==> src/rtl/mdu_pkg.sv <==
// mdu_pkg: shared opcode/state types, flag bit positions and opcode helpers
// for the iterative multiply/divide unit.
package mdu_pkg;

    typedef enum logic [2:0] {
        OP_MUL    = 3'd0,
        OP_MULH   = 3'd1,
        OP_MULHU  = 3'd2,
        OP_MULHSU = 3'd3,
        OP_DIV    = 3'd4,
        OP_DIVU   = 3'd5,
        OP_REM    = 3'd6,
        OP_REMU   = 3'd7
    } mdu_op_t;

    typedef enum logic [1:0] {
        IDLE  = 2'd0,
        BUSY  = 2'd1,
        FIXUP = 2'd2,
        DONE  = 2'd3
    } mdu_state_t;

    localparam int FLAG_Z  = 0;
    localparam int FLAG_N  = 1;
    localparam int FLAG_DZ = 2;
    localparam int FLAG_OV = 3;

    // Upper half of the opcode space is the divide/remainder class.
    function automatic logic op_is_div(input mdu_op_t op);
        return op[2];
    endfunction

    function automatic logic op1_is_signed(input mdu_op_t op);
        return op inside {OP_MUL, OP_MULH, OP_MULHSU, OP_DIV, OP_REM};
    endfunction

    function automatic logic op2_is_signed(input mdu_op_t op);
        return op inside {OP_MUL, OP_MULH, OP_DIV, OP_REM};
    endfunction

endpackage

==> src/rtl/mdu_step.sv <==
// mdu_step: one combinational iteration of the unsigned-magnitude loop.
// Multiply: {acc_hi,acc_lo} is the product register with the multiplier in
// acc_lo; conditionally add the multiplicand to the top half, shift right.
// Divide: acc_hi is the partial remainder, acc_lo the dividend/quotient;
// shift left, trial-subtract the divisor, keep it if it did not borrow.
module mdu_step #(
    parameter int WIDTH = 32
) (
    input  logic             is_div,
    input  logic [WIDTH-1:0] acc_hi,
    input  logic [WIDTH-1:0] acc_lo,
    input  logic [WIDTH-1:0] operand,
    output logic [WIDTH-1:0] nxt_hi,
    output logic [WIDTH-1:0] nxt_lo
);

    logic [WIDTH-1:0] addend;
    logic [WIDTH:0]   sum;
    logic [WIDTH:0]   shifted;
    logic [WIDTH-1:0] diff;
    logic             ge;

    // Single add-shift or compare-subtract-shift step.
    always_comb begin
        addend  = acc_lo[0] ? operand : '0;
        sum     = {1'b0, acc_hi} + {1'b0, addend};
        shifted = {acc_hi, acc_lo[WIDTH-1]};
        ge      = (shifted >= {1'b0, operand});
        // Partial remainder stays below the divisor, so a successful
        // subtraction always fits in WIDTH bits.
        diff    = shifted[WIDTH-1:0] - operand;
        nxt_hi  = sum[WIDTH:1];
        nxt_lo  = {sum[0], acc_lo[WIDTH-1:1]};
        if (is_div) begin
            nxt_hi = ge ? diff : shifted[WIDTH-1:0];
            nxt_lo = {acc_lo[WIDTH-2:0], ge};
        end
    end

endmodule

==> src/rtl/mdu_iter.sv <==
// mdu_iter: iterative radix-2 multiply / restoring divide unit with
// valid/ready request and response channels.
// Build option: define MDU_EARLY_OUT_EN to send divide-by-zero, signed
// overflow and zero-operand multiplies straight from IDLE to FIXUP.
//
// state | meaning
// IDLE  | ready for a request; operands captured on accept
// BUSY  | one loop iteration per cycle, WIDTH iterations
// FIXUP | sign correction, result select, flag generation
// DONE  | response presented and held until RespReady
module mdu_iter
    import mdu_pkg::*;
#(
    parameter int WIDTH = 32
) (
    input  logic             Clock,
    input  logic             ResetN,
    input  logic             Flush,
    input  logic             ReqValid,
    output logic             ReqReady,
    input  logic [2:0]       Operation,
    input  logic [WIDTH-1:0] Operand1,
    input  logic [WIDTH-1:0] Operand2,
    output logic             RespValid,
    input  logic             RespReady,
    output logic [WIDTH-1:0] Result,
    output logic [3:0]       Flags
);

    localparam int               CW       = $clog2(WIDTH);
    localparam logic [CW-1:0]    CNT_LAST = CW'(WIDTH - 1);
    localparam logic [WIDTH-1:0] MIN_VAL  = {1'b1, {(WIDTH-1){1'b0}}};

    mdu_state_t         state, state_nxt;
    mdu_op_t            op_in, op_q;
    logic               rst_done, accept, early_req;
    logic               div_in, s1_in, s2_in, dz_in, ov_in, mz_in;
    logic [WIDTH-1:0]   mag1_in, mag2_in;
    logic               s1_q, s2_q, dz_q, ov_q, mz_q, div_q;
    logic [WIDTH-1:0]   mag1_q, mag2_q, acc_hi, acc_lo;
    logic [WIDTH-1:0]   step_hi, step_lo, step_opnd;
    logic [CW-1:0]      cnt;
    logic [2*WIDTH-1:0] prod_fix;
    logic [WIDTH-1:0]   quo_fix, rem_fix, op1_orig, res, result_q;
    logic [3:0]         flags_nxt, flags_q;

    assign op_in     = mdu_op_t'(Operation);
    assign ReqReady  = rst_done && (state == IDLE);
    assign accept    = ReqValid && ReqReady && !Flush;
    assign RespValid = (state == DONE);
    assign Result    = result_q;
    assign Flags     = flags_q;
    assign div_q     = op_is_div(op_q);
    assign step_opnd = div_q ? mag2_q : mag1_q;

`ifdef MDU_EARLY_OUT_EN
    assign early_req = dz_in | ov_in | mz_in;
`else
    assign early_req = 1'b0;
`endif

    // Operand signs/magnitudes and special-case detection at the request port.
    always_comb begin
        div_in  = op_is_div(op_in);
        s1_in   = op1_is_signed(op_in) & Operand1[WIDTH-1];
        s2_in   = op2_is_signed(op_in) & Operand2[WIDTH-1];
        mag1_in = s1_in ? -Operand1 : Operand1;
        mag2_in = s2_in ? -Operand2 : Operand2;
        dz_in   = div_in && (Operand2 == '0);
        ov_in   = ((op_in == OP_DIV) || (op_in == OP_REM)) &&
                  (Operand1 == MIN_VAL) && (Operand2 == '1);
        mz_in   = !div_in && ((Operand1 == '0) || (Operand2 == '0));
    end

    mdu_step #(.WIDTH(WIDTH)) u_step (
        .is_div  (div_q),
        .acc_hi  (acc_hi),
        .acc_lo  (acc_lo),
        .operand (step_opnd),
        .nxt_hi  (step_hi),
        .nxt_lo  (step_lo)
    );

    // State register; rst_done keeps ReqReady low until reset release is seen.
    always_ff @(posedge Clock) begin
        if (!ResetN) begin
            state    <= IDLE;
            rst_done <= 1'b0;
        end else begin
            state    <= state_nxt;
            rst_done <= 1'b1;
        end
    end

    // Next-state logic; Flush overrides every other transition.
    always_comb begin
        state_nxt = state;
        if (Flush) begin
            state_nxt = IDLE;
        end else begin
            case (state)
                IDLE:    if (accept) state_nxt = early_req ? FIXUP : BUSY;
                BUSY:    if (cnt == CNT_LAST) state_nxt = FIXUP;
                FIXUP:   state_nxt = DONE;
                DONE:    if (RespReady) state_nxt = IDLE;
                default: state_nxt = IDLE;
            endcase
        end
    end

    // Sign correction, result select and flags from the finished loop state.
    // Special cases are forced here so the early-out path needs no loop data.
    always_comb begin
        prod_fix = (s1_q ^ s2_q) ? -{acc_hi, acc_lo} : {acc_hi, acc_lo};
        quo_fix  = (s1_q ^ s2_q) ? -acc_lo : acc_lo;
        rem_fix  = s1_q ? -acc_hi : acc_hi;
        op1_orig = s1_q ? -mag1_q : mag1_q;
        res      = '0;
        case (op_q)
            OP_MUL:                       res = mz_q ? '0 : prod_fix[WIDTH-1:0];
            OP_MULH, OP_MULHU, OP_MULHSU: res = mz_q ? '0 : prod_fix[2*WIDTH-1:WIDTH];
            OP_DIV, OP_DIVU:              res = dz_q ? '1 : (ov_q ? MIN_VAL : quo_fix);
            default:                      res = dz_q ? op1_orig : (ov_q ? '0 : rem_fix);
        endcase
        flags_nxt          = '0;
        flags_nxt[FLAG_Z]  = (res == '0);
        flags_nxt[FLAG_N]  = res[WIDTH-1];
        flags_nxt[FLAG_DZ] = dz_q;
        flags_nxt[FLAG_OV] = ov_q;
    end

    // Operand capture, loop iteration and result/flag registers.
    always_ff @(posedge Clock) begin
        if (!ResetN) begin
            op_q     <= OP_MUL;
            s1_q     <= 1'b0;
            s2_q     <= 1'b0;
            dz_q     <= 1'b0;
            ov_q     <= 1'b0;
            mz_q     <= 1'b0;
            mag1_q   <= '0;
            mag2_q   <= '0;
            acc_hi   <= '0;
            acc_lo   <= '0;
            cnt      <= '0;
            result_q <= '0;
            flags_q  <= '0;
        end else begin
            case (state)
                IDLE: begin
                    if (accept) begin
                        op_q   <= op_in;
                        s1_q   <= s1_in;
                        s2_q   <= s2_in;
                        dz_q   <= dz_in;
                        ov_q   <= ov_in;
                        mz_q   <= mz_in;
                        mag1_q <= mag1_in;
                        mag2_q <= mag2_in;
                        acc_hi <= '0;
                        acc_lo <= div_in ? mag1_in : mag2_in;
                        cnt    <= '0;
                    end
                end
                BUSY: begin
                    if (!Flush) begin
                        acc_hi <= step_hi;
                        acc_lo <= step_lo;
                        cnt    <= cnt + 1'b1;
                    end
                end
                FIXUP: begin
                    if (!Flush) begin
                        result_q <= res;
                        flags_q  <= flags_nxt;
                    end
                end
                default: ;
            endcase
        end
    end

endmodule
==> config.mk <==
export PLATFORM = ihp-sg13g2
export DESIGN_NAME = mdu_iter
export DESIGN_NICKNAME = d
export VERILOG_FILES = /design/src/rtl/mdu_pkg.sv /design/src/rtl/mdu_step.sv /design/src/rtl/mdu_iter.sv
export SDC_FILE = /design/constraint.sdc
export NUM_CORES = 1
export LEC_CHECK = 0
export BUFFER_PORTS_ARGS = -buffer_cell sg13g2_buf_2
export CORE_MARGIN = 35
export CORE_UTILIZATION = 50
export CTS_CLUSTER_SIZE = 8
export DETAILED_ROUTE_END_ITERATION = 12
export PLACE_DENSITY_LB_ADDON = 0.2
export SLEW_MARGIN = 40
export SYNTH_ARGS = -nofsm -noshare
export SYNTH_HDL_FRONTEND = slang
export SYNTH_SLANG_ARGS = --single-unit
==> constraint.sdc <==
create_clock -name Clock -period 3.3 [get_ports Clock]
set_input_delay 0.99 -clock Clock [delete_from_list [all_inputs] [get_ports Clock]]
set_output_delay 0.99 -clock Clock [all_outputs]
set_load 0.01 [all_outputs]
==> impl_metrics.xml, run 1 <==
<?xml version="1.0" encoding="UTF-8"?>
<metrics>
  <group name="run_status">
    <metric name="run_status" unit="">finished, violations left</metric>
    <metric name="violated_checks" unit="">fanout limit</metric>
  </group>
  <group name="worst_setup_path">
    <metric name="crit_path_start_kind" unit="">flop</metric>
    <metric name="criticalPathCategory" unit="">reg -&gt; reg</metric>
    <metric name="critPathArrivalTime" unit="ns">3.33</metric>
    <metric name="timing.critical_path.required" unit="ns">3.59</metric>
    <metric name="worst-path-max-fanout" unit="">7</metric>
    <metric name="timing.reg2reg.worst_path_depth" unit="">15</metric>
    <metric name="timing.critical_path.cells" unit="">nor4_1 -&gt; nor2b_1 -&gt; nand4_1 -&gt; buf_4 -&gt; or4_1 -&gt; nand2b_1 -&gt; buf_4 -&gt; buf_1 -&gt; nor2_1 -&gt; nor3_1 -&gt; a21o_1 -&gt; a21oi_1 -&gt; nand4_1 -&gt; nor4_1 -&gt; a21o_1</metric>
    <metric name="highest_delay_cell_along_the_critical_path" unit="">sg13g2_nor4_1</metric>
    <metric name="max_stage_delay" unit="ns">0.35</metric>
    <metric name="category_of_the_worst_setup_path_capture_point" unit="">flop</metric>
  </group>
  <group name="floorplanning">
    <metric name="placementRows" unit="">69</metric>
    <metric name="floorplan.initialDensity" unit="">0.506</metric>
    <metric name="core_area" unit="µm²">68900</metric>
    <metric name="die_h" unit="µm">334</metric>
    <metric name="dieWidth" unit="µm">334</metric>
    <metric name="nWellTaps" unit="">0</metric>
    <metric name="boundaryPins" unit="">110</metric>
    <metric name="floorplan.die_area" unit="µm²">112000</metric>
  </group>
  <group name="timing">
    <metric name="period_minus_slack" unit="ns">3.04</metric>
    <metric name="final_period_utilization" unit="">0.922</metric>
    <metric name="fmax" unit="MHz">329</metric>
    <metric name="final-setup-viol-count" unit="">0</metric>
    <metric name="timing.final.hold_violations" unit="">0</metric>
    <metric name="max_slew_margin" unit="">0.778</metric>
    <metric name="grt_setup_unrepaired" unit="">false</metric>
    <metric name="final.setup.tns" unit="ns">0</metric>
    <metric name="fin_hold_ws" unit="ns">0.304</metric>
    <metric name="clock-skew-final" unit="ns">0.0344</metric>
    <metric name="report.final.slew_viol_count" unit="">0</metric>
    <metric name="tightestPinTransition" unit="ns">0.557</metric>
    <metric name="drv_fanout" unit="">1</metric>
  </group>
  <group name="clock_tree">
    <metric name="worst_skew_pair.late_latency" unit="ns">0.40</metric>
    <metric name="cts_num_sinks" unit="">179</metric>
    <metric name="path_clk_slew" unit="ns">0.04</metric>
    <metric name="post-cts-setup-buffers" unit="">0</metric>
    <metric name="clock_tree.buffer_depth" unit="">3</metric>
    <metric name="number_of_h_tree_levels" unit="">5</metric>
    <metric name="clock_tree_from_tritoncts" unit="">built</metric>
    <metric name="clock_buffer_count_from_cts" unit="">49</metric>
    <metric name="postCtsResizedCells" unit="">0</metric>
    <metric name="holdBufCountCts" unit="">0</metric>
    <metric name="cts.root.buffer_cell" unit="">sg13g2_buf_8</metric>
  </group>
  <group name="grt">
    <metric name="grt_total_ovfl" unit="">0</metric>
    <metric name="grt_antenna_before_repair" unit="">0</metric>
    <metric name="wire_length_of_the_first_global_routing_pass" unit="µm">138000</metric>
    <metric name="vias_in_the_first_global_route" unit="">19586</metric>
    <metric name="grt_util_all_layers" unit="">0.104</metric>
    <metric name="grt_start_max_net_pins" unit="">17</metric>
  </group>
  <group name="synthesis">
    <metric name="synth_top_cells_by_count" unit="">378 x sg13g2_nor2_1, 278 x sg13g2_buf_1, 264 x sg13g2_o21ai_1</metric>
    <metric name="yosys.area.top_type_share" unit="">0.251</metric>
    <metric name="netlist_area" unit="µm²">34900</metric>
    <metric name="ys.warnings.count" unit="">1</metric>
    <metric name="synthesis.area_per_instance" unit="µm²">12.4</metric>
    <metric name="yosysMostFrequentCell" unit="">sg13g2_nor2_1</metric>
    <metric name="main_area_contributors_after_synthesis" unit="">sg13g2_dfrbpq_1 25%, sg13g2_xnor2_1 8.9%, sg13g2_nor2_1 7.9%</metric>
    <metric name="synth_sequential_area_ratio" unit="">0.251</metric>
    <metric name="yosysTopAreaCell" unit="">sg13g2_dfrbpq_1</metric>
    <metric name="postSynth.topFlopCell" unit="">sg13g2_dfrbpq_1</metric>
    <metric name="ys_seq_elements" unit="">179</metric>
    <metric name="synthesized_instance_count" unit="">2810</metric>
    <metric name="netlist-cell-type-count" unit="">43</metric>
  </group>
  <group name="cells_and_area">
    <metric name="final_layout_size_suffix_gt1_frac" unit="">0.0706</metric>
    <metric name="multi_input_area" unit="µm²">21800</metric>
    <metric name="nets" unit="">3134</metric>
    <metric name="antenna_cells" unit="">0</metric>
    <metric name="layout.area.seq" unit="µm²">8770</metric>
    <metric name="fill_cells" unit="">4082</metric>
    <metric name="area_delta_synth_final" unit="%">6.68</metric>
  </group>
  <group name="flow_run">
    <metric name="cap_viol_max_count" unit="">0</metric>
  </group>
  <group name="drt">
    <metric name="route.final.wire_length" unit="µm">91700</metric>
    <metric name="detail_route.vias_per_cell" unit="">6.60</metric>
    <metric name="detail_route.iter0.violations" unit="">1440</metric>
    <metric name="vias" unit="">20268</metric>
    <metric name="drt_drc_violations_left" unit="">0</metric>
    <metric name="routed_wire_length_per_instance" unit="µm">29.8</metric>
    <metric name="drtPass1Iterations" unit="">5</metric>
    <metric name="drt.antenna.violating_nets" unit="">0</metric>
  </group>
  <group name="power">
    <metric name="power_density" unit="nW/µm²">172</metric>
    <metric name="leak" unit="µW">2.13</metric>
    <metric name="worst_ir_drop_vdd" unit="V">0.00776</metric>
  </group>
  <group name="worst_hold_path">
    <metric name="hold_path_depth" unit="">2</metric>
    <metric name="hold_path.class" unit="">reg -&gt; reg</metric>
  </group>
  <group name="placed_design">
    <metric name="port-buffer-count" unit="">109</metric>
    <metric name="place.detailed.hpwl" unit="µm">75400</metric>
    <metric name="routabilityCongestion" unit="">0.562</metric>
  </group>
</metrics>
-- flip-flops by register name (all words and copies together), names as in the netlist --
signal,count
s1_q,1
cnt,5
rst_done,1
acc_hi,32
s2_q,1
mz_q,1
Flags,4
acc_lo,32
mag2_q,32
state,2
ov_q,1
mag1_q,32
Result,31
dz_q,1
op_q,3
-- worst max-delay path, delay by kind of cell, from the launching register on --
kind	cells	cell delay (ns)
AND/OR/NAND/NOR	9	1.75
AO/OA/AOI/OAI	3	0.54
buffers and inverters	3	0.43
flip-flops	1	0.25
-- where the power goes --
part           total [µW]  switching (µW)  internal [µW]
combinational        1080             670            409
clock                2240             783           1450
sequential           3070            58.7           3010
total                6390            1510           4870
-- cell type report --
cell class / count / share of cell area
Clock buffer: 49 / 0.0404
Clock inverter: 13 / 0.00190
Inverter: 86 / 0.0132
Multi-Input combinational cell: 2156 / 0.586
Sequential cell: 179 / 0.236
Tie cell: 179 / 0.0349
Timing Repair Buffer: 411 / 0.0883
-- placed cells by master (no fill, tap or decap), types with 3 or more instances in the layout --
cell type,instances
sg13g2_a21o_1,44
sg13g2_a21oi_1,247
sg13g2_a221oi_1,86
sg13g2_a22oi_1,74
sg13g2_and2_1,77
sg13g2_and3_1,10
sg13g2_and4_1,5
sg13g2_buf_1,288
sg13g2_buf_16,16
sg13g2_buf_2,115
sg13g2_buf_4,4
sg13g2_buf_8,37
sg13g2_dfrbpq_1,179
sg13g2_inv_1,93
sg13g2_inv_2,3
sg13g2_inv_4,3
sg13g2_mux2_1,47
sg13g2_mux2_2,12
sg13g2_nand2_1,237
sg13g2_nand2b_1,53
sg13g2_nand3_1,67
sg13g2_nand3b_1,17
sg13g2_nand4_1,31
sg13g2_nor2_1,378
sg13g2_nor2_2,4
sg13g2_nor2b_1,47
sg13g2_nor3_1,94
sg13g2_nor3_2,3
sg13g2_nor4_1,22
sg13g2_nor4_2,11
sg13g2_o21ai_1,264
sg13g2_or2_1,19
sg13g2_or2_2,3
sg13g2_or3_1,13
sg13g2_or4_1,12
sg13g2_tiehi,179
sg13g2_xnor2_1,213
sg13g2_xor2_1,60
-- per-layer routing --
metal	global-route usage	wire, µm	vias up	part of all wire
Metal1	-	-	9927	-
Metal2	0.241	42500	9478	0.46
Metal3	0.176	42600	833	0.47
Metal4	0.00700	6330	30	0.069
Metal5	0	212	-	0.0023
-- final timing paths --
kind                                  from  endpoint  slack [ns]
worst max-delay path            acc_lo[18]  Flags[0]        0.26
worst min-delay path              Flags[3]  Flags[3]        0.30
worst max register to register  acc_lo[18]  Flags[0]        0.26
worst min register to register    Flags[3]  Flags[3]        0.30
-- through the flow --
stage	setup slack, ns	utilization	cell area [µm²]	std cells	total power (µW)
global route	0.0378	0.540	37200	3073	6610
finish	0.256	0.540	37200	3073	6390
floorplan	0.227	-	36200	2988	3880
global placement	0.102	0.517	35600	3010	4130
detailed placement	0.0202	0.517	35600	3010	4140
CTS	0.177	0.540	37200	3072	6380
-- logic make-up after synthesis --
logic type | share of synthesized area
AO/OA/AOI/OAI | 0.209
XOR/XNOR | 0.114
buffers and inverters | 0.124
flip-flops | 0.251
multiplexers | 0.0313
other | 0.000208
AND/OR/NAND/NOR | 0.271
Power figures use the tool's default switching activity.
==> run 2, diff against run 1 <==
- CORE_ASPECT_RATIO: not set -> 2
- clock period: 3.3 -> 3 ns (I/O delays scaled with it)
==> run 2 against run 1 <==
  * The flow still finishes with violations (fanout limit)
  * First-iteration DRC count rose by 40%
  * Sequential cell count unchanged
  * Routed wire length grew 9.0%
  * Via count increased by 7.1%
  * Sequential power increased by 9.8%
  * Sequential share of layout area shrank 1.4 points
  * Largest power group is now clock
==> impl_metrics.xml, run 2 (synthesis gave the netlist of run 1 again) <==
<?xml version="1.0" encoding="UTF-8"?>
<metrics>
  <group name="cells_and_area">
    <metric name="final_common_cell" unit="">sg13g2_buf_1</metric>
    <metric name="post_layout_nonfiller_instances" unit="">3251</metric>
    <metric name="nets" unit="">3312</metric>
    <metric name="fill_cells" unit="">4034</metric>
    <metric name="layout.area.seq" unit="µm²">8770</metric>
    <metric name="mostFrequentLayoutCells" unit="">417 x sg13g2_buf_1, 378 x sg13g2_nor2_1, 264 x sg13g2_o21ai_1, 246 x sg13g2_a21oi_1, 236 x sg13g2_nand2_1</metric>
    <metric name="multi_input_area" unit="µm²">21900</metric>
    <metric name="layout.core_utilization" unit="">0.575</metric>
    <metric name="antenna_cells" unit="">0</metric>
    <metric name="area_delta_synth_final" unit="%">13.7</metric>
    <metric name="final_layout_size_suffix_gt1_frac" unit="">0.0855</metric>
  </group>
  <group name="placed_design">
    <metric name="routabilityCongestion" unit="">0.553</metric>
    <metric name="place.detailed.hpwl" unit="µm">83200</metric>
    <metric name="placedCellCount" unit="">3177</metric>
    <metric name="port-buffer-count" unit="">109</metric>
  </group>
  <group name="clock_tree">
    <metric name="worst_skew_pair.late_latency" unit="ns">0.31</metric>
    <metric name="cts.root.buffer_cell" unit="">sg13g2_buf_16</metric>
    <metric name="clock_tree.buffer_depth" unit="">3</metric>
    <metric name="clock_buffer_count_from_cts" unit="">49</metric>
    <metric name="holdBufCountCts" unit="">0</metric>
    <metric name="clock_tree_from_tritoncts" unit="">built</metric>
    <metric name="path_clk_slew" unit="ns">0.02</metric>
    <metric name="number_of_h_tree_levels" unit="">5</metric>
    <metric name="cts_num_sinks" unit="">179</metric>
  </group>
  <group name="floorplanning">
    <metric name="nWellTaps" unit="">0</metric>
    <metric name="floorplan.die_area" unit="µm²">114000</metric>
    <metric name="placementRows" unit="">98</metric>
    <metric name="die_h" unit="µm">443</metric>
    <metric name="dieWidth" unit="µm">257</metric>
    <metric name="core_area" unit="µm²">69000</metric>
    <metric name="floorplan.initialDensity" unit="">0.505</metric>
    <metric name="boundaryPins" unit="">110</metric>
  </group>
  <group name="timing">
    <metric name="grt_setup_unrepaired" unit="">true</metric>
    <metric name="final-setup-viol-count" unit="">0</metric>
    <metric name="period_minus_slack" unit="ns">2.97</metric>
    <metric name="report.final.slew_viol_count" unit="">0</metric>
    <metric name="tightestPinTransition" unit="ns">0.521</metric>
    <metric name="clock-skew-final" unit="ns">0.0242</metric>
    <metric name="max_slew_margin" unit="">0.792</metric>
    <metric name="fin_hold_ws" unit="ns">0.301</metric>
    <metric name="fmax" unit="MHz">337</metric>
    <metric name="timing.final.hold_violations" unit="">0</metric>
    <metric name="drv_fanout" unit="">1</metric>
    <metric name="final_period_utilization" unit="">0.989</metric>
  </group>
  <group name="drt">
    <metric name="route.final.wire_length" unit="µm">99900</metric>
    <metric name="drtPass1Iterations" unit="">5</metric>
    <metric name="drt.antenna.violating_nets" unit="">0</metric>
    <metric name="detail_route.iter0.violations" unit="">2010</metric>
    <metric name="routed_wire_length_per_instance" unit="µm">30.7</metric>
    <metric name="vias" unit="">21700</metric>
    <metric name="drt_drc_violations_left" unit="">0</metric>
    <metric name="detail_route.vias_per_cell" unit="">6.67</metric>
  </group>
  <group name="power">
    <metric name="power.sequential.fraction" unit="">0.416</metric>
    <metric name="worst_ir_drop_vdd" unit="V">0.00810</metric>
    <metric name="power.combinational.fraction" unit="">0.167</metric>
    <metric name="netSwitchingFraction" unit="">0.229</metric>
    <metric name="power.net_switching" unit="µW">1860</metric>
    <metric name="power_density" unit="nW/µm²">204</metric>
    <metric name="power_frac_clock" unit="">0.418</metric>
    <metric name="power.internal" unit="µW">6240</metric>
    <metric name="leak" unit="µW">2.02</metric>
  </group>
  <group name="grt">
    <metric name="grt_util_all_layers" unit="">0.113</metric>
    <metric name="vias_in_the_first_global_route" unit="">19634</metric>
    <metric name="wire_length_of_the_first_global_routing_pass" unit="µm">147000</metric>
    <metric name="grt_antenna_before_repair" unit="">0</metric>
    <metric name="grt_start_max_net_pins" unit="">17</metric>
    <metric name="grt_total_ovfl" unit="">0</metric>
  </group>
  <group name="worst_setup_path">
    <metric name="crit_path_start_kind" unit="">flop</metric>
    <metric name="timing.critical_path.required" unit="ns">3.17</metric>
    <metric name="critPathArrivalTime" unit="ns">3.14</metric>
    <metric name="criticalPathCategory" unit="">reg -&gt; reg</metric>
    <metric name="category_of_the_worst_setup_path_capture_point" unit="">flop</metric>
    <metric name="worst-path-max-fanout" unit="">8</metric>
  </group>
  <group name="run_status">
    <metric name="violated_checks" unit="">fanout limit</metric>
    <metric name="run_status" unit="">finished, violations left</metric>
  </group>
  <group name="worst_hold_path">
    <metric name="hold_path.class" unit="">reg -&gt; reg</metric>
  </group>
  <group name="flow_run">
    <metric name="cap_viol_max_count" unit="">0</metric>
  </group>
</metrics>
[run 2: cell types whose count changed in the layout (fill, tap and decap cells not counted), sizes merged]
cell  delta
buf    +178
[run 2: power by group through the flow]
| stage | combinational (µW) | sequential, µW | clock, µW |
|---|---|---|---|
| finish | 1350 | 3370 | 3380 |
| global route | 1460 | 3370 | 3520 |
| CTS | 1310 | 3360 | 3400 |
| detailed placement | 1300 | 3390 | 0 |
| global placement | 1280 | 3390 | 0 |
| floorplan | 918 | 3350 | 0 |
[run 2: through the flow]
step | setup TNS (ns) | area, µm² | total power [µW] | worst slack, ns
detailed placement | -0.0137 | 37200 | 4690 | -0.00910
global placement | 0 | 37200 | 4670 | 0.00966
floorplan | 0 | 36200 | 4270 | 0.0165
global route | -0.513 | 39600 | 8350 | -0.169
finish | 0 | 39600 | 8100 | 0.0320
CTS | 0 | 39500 | 8080 | 0.00386
[run 2: worst max-delay path, cell delays in order, from the launching register on]
cell	delay, ns
sg13g2_dfrbpq_2	0.19
sg13g2_buf_8	0.08
sg13g2_buf_4	0.10
sg13g2_mux2_2	0.20
sg13g2_xnor2_1	0.12
sg13g2_a21o_1	0.14
sg13g2_and4_1	0.16
sg13g2_a221oi_1	0.11
sg13g2_buf_8	0.11
sg13g2_a221oi_1	0.33
sg13g2_buf_2	0.18
sg13g2_a221oi_1	0.10
sg13g2_o21ai_1	0.16
sg13g2_o21ai_1	0.13
sg13g2_a221oi_1	0.18
sg13g2_buf_1	0.11
sg13g2_o21ai_1	0.07
sg13g2_a21oi_2	0.09
sg13g2_buf_1	0.10
sg13g2_xnor2_1	0.07
sg13g2_o21ai_1	0.08
[run 2: final cells by class]
class / instances / share of cell area
Multi-Input combinational cell: 2156 / 0.551
Clock inverter: 13 / 0.00179
Timing Repair Buffer: 589 / 0.124
Inverter: 86 / 0.0124
Clock buffer: 49 / 0.0561
Tie cell: 179 / 0.0328
Sequential cell: 179 / 0.221
[run 2: repair_timing]
item	4_1_cts	5_1_grt
setup buffers	1	11
endpoints found under the setup margin	4	32
pin swaps	4	17
gates resized for setup	1	18
[run 2: path summary, 6_finish.rpt]
kind | start | endpoint | slack [ns] | cells past startpoint
hold reg to reg | s1_q | s1_q | 0.30 | 2
setup / recovery | op_q[2] | acc_hi[30] | 0.03 | 20
hold / removal | s1_q | s1_q | 0.30 | 2
setup reg to reg | op_q[2] | acc_hi[30] | 0.03 | 20
[run 2: routing by layer]
metal   track usage  vias to the layer above  wire, µm  share of wire
Metal1            -                    10311         -              -
Metal4       0.0243                       23     13700           0.14
Metal5            0                        -       125         0.0013
Metal3        0.138                     1424     35000           0.35
Metal2        0.309                     9942     51100           0.51
==> run 3, diff against run 2 <==
- CORE_UTILIZATION: 50 -> 55
- PLACE_DENSITY: not set -> 0.75
- PLACE_DENSITY_LB_ADDON: 0.2 -> not set
==> run 3 against run 2 <==
  * The run still ends with fanout limit unresolved
  * Global-route usage rose by 0.53 points
  * Routed wire length fell by 2.2%
  * Count of clock-buffer cells in the layout unchanged
  * Sequential cell count unchanged
  * Total power down 0.85%
  * Core utilization rose by 5.2 points
==> impl_metrics.xml, run 3 (synthesis gave the netlist of run 1 again) <==
<?xml version="1.0" encoding="UTF-8"?>
<metrics>
  <group name="placed_design">
    <metric name="port-buffer-count" unit="">109</metric>
    <metric name="dpl_worst_slack" unit="ns">-0.0576</metric>
    <metric name="placed_cell_area" unit="µm²">36600</metric>
    <metric name="place.detailed.hpwl" unit="µm">80800</metric>
    <metric name="routabilityCongestion" unit="">0.564</metric>
  </group>
  <group name="drt">
    <metric name="drt_drc_violations_left" unit="">0</metric>
    <metric name="detail_route.iter0.violations" unit="">2392</metric>
    <metric name="route.final.wire_length" unit="µm">97800</metric>
    <metric name="drt.antenna.violating_nets" unit="">0</metric>
    <metric name="drtPass1Iterations" unit="">5</metric>
    <metric name="vias" unit="">21959</metric>
    <metric name="routed_wire_length_per_instance" unit="µm">30.5</metric>
    <metric name="detail_route.vias_per_cell" unit="">6.86</metric>
  </group>
  <group name="worst_setup_path">
    <metric name="criticalPathCategory" unit="">reg -&gt; reg</metric>
    <metric name="category_of_the_worst_setup_path_capture_point" unit="">flop</metric>
    <metric name="timing.critical_path.required" unit="ns">3.16</metric>
    <metric name="timing.critical_path.cells" unit="">buf_8 -&gt; buf_1 -&gt; mux2_2 -&gt; nor2_1 -&gt; a221oi_1 -&gt; a21o_1 -&gt; a221oi_1 -&gt; buf_1 -&gt; buf_1 -&gt; nand3b_1 -&gt; a221oi_1 -&gt; buf_2 -&gt; a221oi_1 -&gt; o21ai_1 -&gt; buf_2 -&gt; or3_1 -&gt; and3_1 -&gt; a22oi_1 -&gt; mux2_1 -&gt; o21ai_1</metric>
    <metric name="max_stage_delay" unit="ns">0.31</metric>
    <metric name="highest_delay_cell_along_the_critical_path" unit="">sg13g2_a221oi_1</metric>
    <metric name="most_prevalent_standard_cell_on_the_critical_path" unit="">sg13g2_a221oi_1</metric>
    <metric name="critPathArrivalTime" unit="ns">3.09</metric>
    <metric name="worst_setup_slack_for_register_to_register_paths" unit="ns">0.07</metric>
    <metric name="crit_path_start_kind" unit="">flop</metric>
    <metric name="worst-path-max-fanout" unit="">8</metric>
  </group>
  <group name="timing">
    <metric name="timing.final.ws_setup" unit="ns">0.0654</metric>
    <metric name="final_period_utilization" unit="">0.978</metric>
    <metric name="fmax" unit="MHz">341</metric>
    <metric name="report.final.slew_viol_count" unit="">0</metric>
    <metric name="max_slew_margin" unit="">0.829</metric>
    <metric name="timing.final.hold_violations" unit="">0</metric>
    <metric name="final-setup-viol-count" unit="">0</metric>
    <metric name="clock-skew-final" unit="ns">0.0151</metric>
    <metric name="drv_fanout" unit="">1</metric>
    <metric name="tightestPinTransition" unit="ns">0.428</metric>
    <metric name="period_minus_slack" unit="ns">2.93</metric>
  </group>
  <group name="floorplanning">
    <metric name="floorplan.initialDensity" unit="">0.559</metric>
    <metric name="floorplan.die_area" unit="µm²">106000</metric>
    <metric name="nWellTaps" unit="">0</metric>
    <metric name="boundaryPins" unit="">110</metric>
    <metric name="die_h" unit="µm">426</metric>
    <metric name="placementRows" unit="">93</metric>
    <metric name="core_area" unit="µm²">62400</metric>
    <metric name="dieWidth" unit="µm">248</metric>
  </group>
  <group name="run_status">
    <metric name="violated_checks" unit="">fanout limit</metric>
    <metric name="run_status" unit="">finished, violations left</metric>
  </group>
  <group name="clock_tree">
    <metric name="path_clk_slew" unit="ns">0.02</metric>
    <metric name="clock_buffer_count_from_cts" unit="">49</metric>
    <metric name="clock_tree_from_tritoncts" unit="">built</metric>
    <metric name="worst_skew_pair.late_latency" unit="ns">0.30</metric>
    <metric name="cts.root.buffer_cell" unit="">sg13g2_buf_16</metric>
    <metric name="clock_tree.buffer_depth" unit="">3</metric>
    <metric name="holdBufCountCts" unit="">0</metric>
    <metric name="number_of_h_tree_levels" unit="">5</metric>
    <metric name="cts_num_sinks" unit="">179</metric>
  </group>
  <group name="grt">
    <metric name="grt_start_max_net_pins" unit="">17</metric>
    <metric name="wire_length_of_the_first_global_routing_pass" unit="µm">144000</metric>
    <metric name="vias_in_the_first_global_route" unit="">19608</metric>
    <metric name="grt_util_all_layers" unit="">0.118</metric>
    <metric name="grt_antenna_before_repair" unit="">0</metric>
    <metric name="grt_total_ovfl" unit="">0</metric>
  </group>
  <group name="cells_and_area">
    <metric name="final_layout_size_suffix_gt1_frac" unit="">0.0849</metric>
    <metric name="mostFrequentLayoutCells" unit="">378 x sg13g2_nor2_1, 378 x sg13g2_buf_1, 264 x sg13g2_o21ai_1, 246 x sg13g2_a21oi_1, 236 x sg13g2_nand2_1</metric>
    <metric name="antenna_cells" unit="">0</metric>
    <metric name="nets" unit="">3263</metric>
    <metric name="stdcell_area" unit="µm²">39100</metric>
    <metric name="area_delta_synth_final" unit="%">12.2</metric>
    <metric name="fill_cells" unit="">3423</metric>
  </group>
  <group name="flow_run">
    <metric name="cap_viol_max_count" unit="">0</metric>
  </group>
  <group name="worst_hold_path">
    <metric name="hold_path.class" unit="">reg -&gt; reg</metric>
  </group>
  <group name="power">
    <metric name="leak" unit="µW">1.65</metric>
    <metric name="total_power" unit="µW">8030</metric>
    <metric name="power_density" unit="nW/µm²">205</metric>
    <metric name="worst_ir_drop_vdd" unit="V">0.00755</metric>
  </group>
</metrics>
run 3: cell type report:
| class | count | area [µm²] | area share |
|---|---|---|---|
| multi-input cells | 2156 | 21900 | 0.559 |
| flip-flops and latches | 179 | 8770 | 0.224 |
| tie cells | 179 | 1300 | 0.0332 |
| clock buffers | 49 | 2220 | 0.0568 |
| inverters | 86 | 490 | 0.0125 |
| clock inverters | 13 | 70.8 | 0.00181 |
| repair buffers | 540 | 4410 | 0.113 |
run 3: per-layer routing:
metal   global-route usage  wire length (µm)
Metal5                   0               104
Metal4              0.0363             16400
Metal3               0.139             33300
Metal2               0.319             48000
run 3: worst max-delay path, delay by kind of cell (launching register included):
kind / cells / cell delay, ns
AO/OA/AOI/OAI: 8 / 1.08
multiplexers: 2 / 0.39
AND/OR/NAND/NOR: 4 / 0.44
flip-flops: 1 / 0.21
buffers and inverters: 6 / 0.67
run 3: where the power goes:
part | total, µW | internal (µW) | switching (µW)
registers | 3370 | 3320 | 53.8
clock network | 3360 | 2380 | 979
logic | 1300 | 512 | 787
run 3: final timing paths:
path,from,to,cells past startpoint
worst max-delay path,op_q[2],acc_hi[21],20
worst min-delay path,Flags[3],Flags[3],2
worst min register to register,Flags[3],Flags[3],2
worst max register to register,op_q[2],acc_hi[21],20
run 3: what timing repair did:
item | 4_1_cts | 5_1_grt
resized for setup | 0 | 22
endpoints found under the setup margin | 0 | 34
setup buffers | 0 | 15
run 3: per-stage QoR:
| stage | hold WS (ns) | utilization | cells | TNS, ns |
|---|---|---|---|---|
| finish | 0.307 | 0.627 | 3202 | 0 |
| CTS | 0.311 | 0.623 | 3187 | 0 |
| global placement | 0.299 | 0.586 | 3125 | -0.00512 |
| global route | 0.330 | 0.627 | 3202 | -0.110 |
| detailed placement | 0.301 | 0.586 | 3125 | -0.163 |
| floorplan | 0.283 | - | 2988 | 0 |
